### src/rtl/rocket_pkg.sv
// Shared types and defaults for the rocket launch manager.
// Slot states, coordinate width and default launch parameters.
package rocket_pkg;

  typedef enum logic [1:0] {
    IDLE   = 2'd0,
    LAUNCH = 2'd1,
    FLIGHT = 2'd2
  } slot_state_t;

  localparam int COORD_W          = 11;
  localparam int DEF_NUM_ROCKETS  = 4;
  localparam int DEF_ROCKET_SPEED = -256;
  localparam int DEF_COOLDOWN     = 8;
  localparam int DEF_X_OFFSET     = 14;
  localparam int DEF_Y_OFFSET     = -10;

endpackage

### src/rtl/rocket_slot_fsm.sv
// Per-slot lifecycle: IDLE -> LAUNCH -> FLIGHT -> IDLE.
// Border is ignored in LAUNCH because the controller position is stale then.
module rocket_slot_fsm
  import rocket_pkg::*;
(
  input  logic clk,
  input  logic resetN,
  input  logic i_select,
  input  logic i_border,
  input  logic i_hit,
  output logic o_active,
  output logic o_idle,
  output logic o_next_active
);

  slot_state_t r_state;
  slot_state_t w_next;

  // State register with synchronous active-low reset
  always_ff @(posedge clk) begin
    if (!resetN) begin
      r_state <= IDLE;
    end else begin
      r_state <= w_next;
    end
  end

  // Next-state: launch on select, retire on border (flight only) or hit
  always_comb begin
    w_next = r_state;
    unique case (r_state)
      IDLE: begin
        if (i_select) begin
          w_next = LAUNCH;
        end
      end
      LAUNCH: begin
        if (i_hit) begin
          w_next = IDLE;
        end else begin
          w_next = FLIGHT;
        end
      end
      FLIGHT: begin
        if (i_border || i_hit) begin
          w_next = IDLE;
        end
      end
      default: w_next = IDLE;
    endcase
  end

  // Outputs decoded from current and next state
  always_comb begin
    o_active      = (r_state != IDLE);
    o_idle        = (r_state == IDLE);
    o_next_active = (w_next != IDLE);
  end

endmodule

### src/rtl/rocket_launch_manager.sv
// Rocket launch manager: fire latch, slot priority pick, cooldown, launch regs.
// Define AUTO_FIRE_EN to let a held fireReq request a launch every frame.
module rocket_launch_manager
  import rocket_pkg::*;
#(
  parameter int NUM_ROCKETS     = DEF_NUM_ROCKETS,
  parameter int ROCKET_SPEED    = DEF_ROCKET_SPEED,
  parameter int COOLDOWN_FRAMES = DEF_COOLDOWN,
  parameter int ROCKET_X_OFFSET = DEF_X_OFFSET,
  parameter int ROCKET_Y_OFFSET = DEF_Y_OFFSET
)(
  input  logic                               clk,
  input  logic                               resetN,
  input  logic                               startOfFrame,
  input  logic                               fireReq,
  input  logic signed [COORD_W-1:0]          playerTopLeftX,
  input  logic signed [COORD_W-1:0]          playerTopLeftY,
  input  logic [NUM_ROCKETS-1:0]             reachedBorder,
  input  logic [NUM_ROCKETS-1:0]             rocketHit,
  output logic [NUM_ROCKETS-1:0]             isActive,
  output logic signed [COORD_W-1:0]          initialSpeed,
  output logic signed [COORD_W-1:0]          initialX,
  output logic signed [COORD_W-1:0]          initialY,
  output logic                               launched,
  output logic [$clog2(NUM_ROCKETS+1)-1:0]   activeCount
);

  localparam int CNT_W = $clog2(NUM_ROCKETS + 1);
  localparam int CD_W  = $clog2(COOLDOWN_FRAMES + 2);

  logic                   r_fire_d;
  logic                   r_fire_latch;
  logic [CD_W-1:0]        r_cooldown;
  logic                   w_edge;
  logic                   w_fire;
  logic                   w_launch;
  logic [NUM_ROCKETS-1:0] w_idle;
  logic [NUM_ROCKETS-1:0] w_next_act;
  logic [NUM_ROCKETS-1:0] w_sel;
  logic [NUM_ROCKETS-1:0] w_select;
  logic [CNT_W-1:0]       w_cnt;

  // Rising edge of the fire button
  assign w_edge = fireReq & ~r_fire_d;

`ifdef AUTO_FIRE_EN
  assign w_fire = r_fire_latch | w_edge | fireReq;
`else
  assign w_fire = r_fire_latch | w_edge;
`endif

  assign w_launch = startOfFrame & w_fire
                  & (r_cooldown == '0) & (|w_idle);

  assign w_select = w_launch ? w_sel : '0;

  // Fire edge latch, held until the next frame boundary
  always_ff @(posedge clk) begin
    if (!resetN) begin
      r_fire_d     <= 1'b0;
      r_fire_latch <= 1'b0;
    end else begin
      r_fire_d <= fireReq;
      if (startOfFrame) begin
        r_fire_latch <= 1'b0;
      end else if (w_edge) begin
        r_fire_latch <= 1'b1;
      end
    end
  end

  // Lowest-index idle slot wins
  always_comb begin
    w_sel = '0;
    for (int i = NUM_ROCKETS - 1; i >= 0; i--) begin
      if (w_idle[i]) begin
        w_sel = '0;
        w_sel[i] = 1'b1;
      end
    end
  end

  // Count slots that will be non-idle after this edge
  always_comb begin
    w_cnt = '0;
    for (int i = 0; i < NUM_ROCKETS; i++) begin
      w_cnt = w_cnt + CNT_W'(w_next_act[i]);
    end
  end

  // Cooldown: reload on launch, otherwise count down per frame
  always_ff @(posedge clk) begin
    if (!resetN) begin
      r_cooldown <= '0;
    end else if (w_launch) begin
      r_cooldown <= CD_W'(COOLDOWN_FRAMES);
    end else if (startOfFrame && (r_cooldown != '0)) begin
      r_cooldown <= r_cooldown - 1'b1;
    end
  end

  // Launch parameters, held until the next launch
  always_ff @(posedge clk) begin
    if (!resetN) begin
      initialX     <= '0;
      initialY     <= '0;
      initialSpeed <= '0;
      launched     <= 1'b0;
      activeCount  <= '0;
    end else begin
      launched    <= w_launch;
      activeCount <= w_cnt;
      if (w_launch) begin
        initialX     <= playerTopLeftX + COORD_W'(ROCKET_X_OFFSET);
        initialY     <= playerTopLeftY + COORD_W'(ROCKET_Y_OFFSET);
        initialSpeed <= COORD_W'(ROCKET_SPEED);
      end
    end
  end

  for (genvar g = 0; g < NUM_ROCKETS; g++) begin : g_slot
    rocket_slot_fsm u_slot (
      .clk           (clk),
      .resetN        (resetN),
      .i_select      (w_select[g]),
      .i_border      (reachedBorder[g]),
      .i_hit         (rocketHit[g]),
      .o_active      (isActive[g]),
      .o_idle        (w_idle[g]),
      .o_next_active (w_next_act[g])
    );
  end

endmodule
### config.mk
export PLATFORM = ihp-sg13g2
export DESIGN_NAME = rocket_launch_manager
export DESIGN_NICKNAME = d
export VERILOG_FILES = /design/src/rtl/rocket_pkg.sv /design/src/rtl/rocket_slot_fsm.sv /design/src/rtl/rocket_launch_manager.sv
export SDC_FILE = /design/constraint.sdc
export NUM_CORES = 1
export LEC_CHECK = 0
export BUFFER_PORTS_ARGS = -buffer_cell sg13g2_buf_4
export CAP_MARGIN = 20
export CORE_UTILIZATION = 50
export CTS_CLUSTER_SIZE = 5
export DETAILED_ROUTE_END_ITERATION = 8
export PLACE_DENSITY = 0.75
export SLEW_MARGIN = 5
export SYNTH_ARGS = -nofsm -noshare
export SYNTH_HDL_FRONTEND = slang
export SYNTH_SLANG_ARGS = --single-unit
### constraint.sdc
create_clock -name clk -period 1.35 [get_ports clk]
set_input_delay 0.27 -clock clk [delete_from_list [all_inputs] [get_ports clk]]
set_output_delay 0.27 -clock clk [all_outputs]
set_load 0.005 [all_outputs]
==> summary.txt, run 1 <==
Floorplan
  – DIE HEIGHT: 123.4 um
  – Die X: 123.4 um
  – Boundary Pins: 75
  – Starting Density: 0.5113
  – Tap cells: 0
  – Site Rows: 23
  – Die area: 15220 sq um
  – Core Region: 7637 sq um

Critical path
  – Worst reg2reg setup slack: 90 ps
  – Worst setup EP type: register
  – WP data required: 1460 ps
  – Crit path DAT: 1370 ps
  – Setup crit start kind: register
  – Max FO, Critical Path: 5
  – R2R Path End: activeCount[2]
  – FF-to-FF path depth: 7
  – Critical path class: register to register
  – FF-to-FF Start: g_slot[3].u_slot.r_state[0]

GRT
  – Overflow after GRT: 0
  – GRT Resource Usage Total: 0.06775
  – Vias in the first global route: 1841
  – First-pass GRT wire length: 11640 um
  – Largest net degree at the start of global routing: 9
  – Antenna violations before repair: 0

Pwr
  – Sw Pwr: 0.4428 mW
  – Worst IR Drop VDD: 3.438 mV
  – Pwr Density: 486.2 nW/um^2
  – Total Power: 2.583 mW
  – Leak pwr: 175.4 nW
  – Internal power: 2.140 mW
  – Flop pwr share: 0.673
  – Combinational power share: 0.117
  – Sw Ratio: 0.1714
  – Clock share of power: 0.210

Synth
  – Post-synthesis compound-gate area fraction: 0.09617
  – Cells after synthesis: 236
  – Avg Cell Area, Syn: 16.54 sq um
  – Synth Register Bits: 41
  – Synth unique cells: 37
  – Xor/xnor share of the synthesized area: 0.05576
  – Share of synthesized area spent on multiplexers: 0.01394
  – Simple-Gate Fraction of Synth Area: 0.2519
  – Yosys warning total: 1
  – Largest family of logic cells by synthesized area: simple AND/OR/NAND/NOR gates
  – Register area share after synthesis: 0.5144
  – Post-Syn Area: 3905 sq um

Cells and area
  – N_diodes: 0
  – Leading cell type in the layout, fill and taps excluded: buf_4
  – Final net count: 388
  – Synth-to-Final Area Change: 36.06%
  – Commonest cells after routing, fill and taps aside: 75 x buf_4, 41 x dfrbpq_1, 41 x tiehi
  – Cell Count, Final, Fillers Out: 359
  – Post-route cell area: 5313 sq um
  – Layout cell share with drive strength beyond 1: 0.2646
  – Final-layout fill cell count: 392
  – Final Util: 0.6957

Placement
  – # port buffers: 66
  – Post-Place Cells: 342
  – HPWL Detailed: 6073 um
  – GP Congestion: 0.5120
  – DP Area: 5122 sq um

Min path
  – Hold WC Path Type: primary input to register
  – Hold Path Sink: g_slot[1].u_slot.r_state[1]
  – HP Start: rocketHit[1]
  – Hold path cells: 2

Timing
  – Worst-Margin Slew: 281.5 ps
  – Highest clock rate: 793.7 MHz
  – Setup-failing EPs final: 0
  – Max-fanout violation count: 0
  – Slew headroom: 0.8877
  – Hold Violations, Final: 0
  – Clock Skew: 6.027 ps
  – Max Slew Vio Count: 0
  – Min Clock Period, post-route: 1260 ps
  – Final Cycle Share: 0.9333

Drt
  – DR vias/cell: 4.947
  – DRC: 0
  – Total vias in the final route: 1776
  – DR WL/cell: 20.28 um
  – DR pass1 iterations: 4
  – Post-DRT Antenna Nets: 0
  – Drt total wl: 7280 um
  – Iteration-0 DRC Markers: 93

Clock tree
  – CTS tree: done
  – CTS H-tree lvls: 3
  – Max clock buf depth: 2
  – # clock sinks: 41
  – Root Buffer: buf_4
  – CTS clk-pin slew, worst paths: 50 ps
  – Clock Latency Late Sink: 230 ps
  – Hold Buf Count CTS: 0
  – CTS buffer count: 9

Run status
  – Outcome: finished clean

Flow run
  – Max-cap violations: 0
[synth_stat cells, drive strengths merged]
cell type,instances,share of area
or3,1,0.0033
mux2,3,0.014
nand3b,2,0.0065
nor3,7,0.020
a21o,1,0.0033
nand4,3,0.0084
or2,3,0.0074
nor4,7,0.028
nand2b,11,0.028
xor2,8,0.030
a22oi,2,0.0056
tiehi,1,0.0019
nand2,31,0.059
and3,3,0.0098
inv,12,0.017
o21ai,32,0.074
or4,3,0.011
dfrbpq,41,0.51
tielo,1,0.0019
a21oi,5,0.013
nand3,2,0.0046
buf,20,0.047
and2,7,0.016
nor2,17,0.034
nor2b,5,0.012
xnor2,7,0.026
and4,1,0.0037
[stage by stage]
stage                     hold WS [ps]  TNS [ps]  worst slack [ps]
final                            173.6         0             90.01
after detailed placement         280.5         0             11.59
after global placement           275.5         0             58.21
after CTS                        169.6         0             63.25
after global routing             156.5    -5.417            -5.417
after floorplan                  269.9         0             216.3
[power by group through the flow]
stage / registers [mW] / clock network, mW / logic [mW]
finish: 1.74 / 0.543 / 0.302
floorplan: 1.75 / 0 / 0.152
global route: 1.74 / 0.613 / 0.335
detailed placement: 1.76 / 0 / 0.302
global placement: 1.76 / 0 / 0.296
CTS: 1.74 / 0.560 / 0.303
[state kept, by name, indices dropped and copies added, names as in the netlist]
name / count
activeCount: 3
g_slot.u_slot.r_state: 8
initialSpeed: 1
initialX: 11
initialY: 11
launched: 1
r_cooldown: 4
r_fire_d: 1
r_fire_latch: 1
[per-layer routing]
metal,share of wire,wire length (um),track usage
Metal3,0.40,2898,0.09366
Metal5,0,0,0
Metal2,0.58,4204,0.1903
Metal4,0.024,177,0
[area by class of cell]
| class | instances | area, sq um | share of cell area |
|---|---|---|---|
| Multi-Input combinational cell | 161 | 1646 | 0.3098 |
| Clock inverter | 7 | 38.10 | 0.007172 |
| Timing Repair Buffer | 80 | 1067 | 0.2008 |
| Sequential cell | 41 | 2009 | 0.3781 |
| Tie cell | 49 | 355.6 | 0.06694 |
| Inverter | 12 | 67.13 | 0.01264 |
| Clock buffer | 9 | 130.6 | 0.02459 |
[worst max-delay path, cell delays in order (launching register included)]
cell	delay (ps)
dfrbpq_1	200
nor2_2	80
inv_2	40
nor4_2	150
nand4_1	180
and2_1	180
nor4_2	190
and2_1	120
[worst max path at each step]
stage,start,endpoint,cells after the start
after floorplan,startOfFrame,initialX[4],7
after global placement,startOfFrame,activeCount[2],8
after detailed placement,startOfFrame,activeCount[2],8
after CTS,g_slot[1].u_slot.r_state[1],activeCount[2],6
after global routing,g_slot[3].u_slot.r_state[0],activeCount[2],7
final,g_slot[3].u_slot.r_state[0],activeCount[2],7
[logic make-up after synthesis]
logic type | Yosys count
flip-flops | 41
multiplexers | 3
other | 2
buffers and inverters | 32
XOR/XNOR | 15
AO/OA/AOI/OAI | 40
AND/OR/NAND/NOR | 103
[what timing repair did]
item,CTS,global route
setup buffers,0,1
gates resized for setup,0,2
setup endpoints to repair,0,8
Note: power is estimated with default switching activity, not from simulation.
==> run 2: changes to the inputs <==
--- a/config.mk
+++ b/config.mk
@@ -7,6 +7,7 @@
 export LEC_CHECK = 0
 export BUFFER_PORTS_ARGS = -buffer_cell sg13g2_buf_4
 export CAP_MARGIN = 20
+export CORE_ASPECT_RATIO = 0.5
 export CORE_UTILIZATION = 50
 export CTS_CLUSTER_SIZE = 5
 export DETAILED_ROUTE_END_ITERATION = 8
==> run 2 against run 1 <==
  * Clock power decreased by 2%
  * Maximum frequency down 1.3%
  * Combinational power up 1%
  * Clock-buffer cell count stayed put
  * Core utilization grew 0.95 points
  * Setup slack got worse by 17 ps
  * Final cell count down 0.56%
  * Sequential power about the same
  * Sequential share of layout area increased by 0.078 points
  * Largest power group unchanged
  * Highest routed layer unchanged
==> summary.txt, run 2 (synthesis gave the netlist of run 1 again) <==
Clock tree
  – CTS buffer count: 9
  – Post-CTS Setup Repair Bufs: 0
  – CTS H-tree lvls: 3
  – Max clock buf depth: 2
  – # clock sinks: 41
  – CTS clk-pin slew, worst paths: 40 ps
  – Clock Latency Late Sink: 220 ps
  – Root Buffer: buf_4
  – CTS tree: done

Timing
  – Slew headroom: 0.9003
  – Setup-failing EPs final: 0
  – Final Cycle Share: 0.9460
  – Max Slew Vio Count: 0
  – Max-fanout violation count: 0
  – Min Clock Period, post-route: 1277 ps
  – Worst Setup Slack, final: 72.90 ps
  – Worst-Margin Slew: 249.9 ps
  – Hold Violations, Final: 0
  – Setup TNS: 0 ps
  – RSZ-0062 raised after global routing: false
  – Highest clock rate: 783.0 MHz
  – Clock Skew: 3.528 ps

Pwr
  – Leak pwr: 172.5 nW
  – Worst IR Drop VDD: 6.943 mV
  – Pwr Density: 485.9 nW/um^2

Critical path
  – WP data required: 1460 ps
  – Max FO, Critical Path: 5
  – Setup crit start kind: register
  – Worst-path cell chain: nor2_2, inv_2, nor4_2, nand4_1, and2_2, nor4_1, and2_1
  – Critical path class: register to register
  – Crit path DAT: 1390 ps
  – Worst setup EP type: register
  – Max incr delay on CP: 200 ps
  – Slowest-stage cell, CP: dfrbpq_1

Drt
  – Total vias in the final route: 1787
  – DR WL/cell: 20.92 um
  – Post-DRT Antenna Nets: 0
  – DR vias/cell: 5.006
  – DR pass1 iterations: 4
  – Wire length on Metal3: 2892 um
  – Iteration-0 DRC Markers: 62
  – WL Metal2: 4497 um
  – Drt total wl: 7468 um
  – DRC: 0
  – Metal4 WL: 78 um

Cells and area
  – Leading cell type in the layout, fill and taps excluded: buf_4
  – Commonest cells after routing, fill and taps aside: 75 x buf_4, 41 x dfrbpq_1, 41 x tiehi
  – N_diodes: 0
  – Biggest regs: initialX (11), initialY (11), g_slot.u_slot.r_state (8)
  – Final net count: 386
  – Final-layout fill cell count: 372
  – Layout cell share with drive strength beyond 1: 0.2717
  – Synth-to-Final Area Change: 35.78%
  – Final Util: 0.7051

Flow run
  – Max-cap violations: 0

GRT
  – Overflow after GRT: 0
  – Antenna violations before repair: 0
  – First-pass GRT wire length: 12030 um
  – Largest net degree at the start of global routing: 9
  – GRT Resource Usage Total: 0.06808
  – Vias in the first global route: 1865

Floorplan
  – Die area: 15600 sq um
  – DIE HEIGHT: 97.49 um
  – Boundary Pins: 75
  – Die X: 160.0 um
  – Starting Density: 0.5193
  – Tap cells: 0
  – Site Rows: 16
  – Core Region: 7519 sq um

Placement
  – GP Congestion: 0.5392
  – Post-place setup slack: 29.65 ps
  – # port buffers: 66
  – HPWL Detailed: 6298 um

Run status
  – Outcome: finished clean

Min path
  – Hold WC Path Type: primary input to register
-- run 2: cell count changes in the layout (fill, tap and decap cells not counted) --
cell and delta:
buf_1 -3, and2_1 -1, and2_2 +1, buf_2 +1
-- run 2: metal layers --
metal   GRT usage  share of wire
Metal3    0.09545           0.39
Metal2     0.1903           0.60
Metal5          0              0
Metal4  0.0006099          0.010
-- run 2: where the power goes --
group / switching, mW / total (mW) / internal, mW
combinational: 0.143 / 0.306 / 0.163
sequential: 0.0216 / 1.74 / 1.72
clock: 0.272 / 0.532 / 0.260
total: 0.436 / 2.58 / 2.14
-- run 2: stage by stage --
step | hold slack (ps) | power [mW] | cell area [sq um] | cells
global route | 164.1 | 2.678 | 5302 | 357
floorplan | 269.9 | 1.907 | 4246 | 283
finish | 180.4 | 2.576 | 5302 | 357
detailed placement | 278.3 | 2.063 | 5113 | 341
global placement | 276.0 | 2.052 | 5113 | 341
CTS | 169.2 | 2.596 | 5282 | 357
-- run 2: final timing paths --
kind | cells after the start | slack (ps) | to | start
min reg2reg | 2 | 290 | initialY[9] | initialY[9]
max | 7 | 70 | activeCount[2] | g_slot[3].u_slot.r_state[0]
min | 2 | 180 | g_slot[1].u_slot.r_state[1] | rocketHit[1]
max reg2reg | 7 | 70 | activeCount[2] | g_slot[3].u_slot.r_state[0]
-- run 2: what timing repair did --
| action | in CTS | in global routing |
|---|---|---|
| endpoints found under the setup margin | 0 | 22 |
| gates resized for setup | 0 | 5 |
| hold buffers | 0 | 0 |
-- run 2: final cells by class --
class,count,area (sq um),area share
sequential,41,2009,0.3788
multi-input combinational,161,1647,0.3107
timing repair buffer,78,1054,0.1988
tie,49,355.6,0.06708
clock buffer,9,130.6,0.02464
inverter,12,67.13,0.01266
clock inverter,7,38.10,0.007187
-- run 2: worst max-delay path: cells and delay by family, from the launching register on --
| kind | cells | cell delay [ps] |
|---|---|---|
| buf+inv | 1 | 50 |
| flops | 1 | 200 |
| simple gates | 6 | 900 |
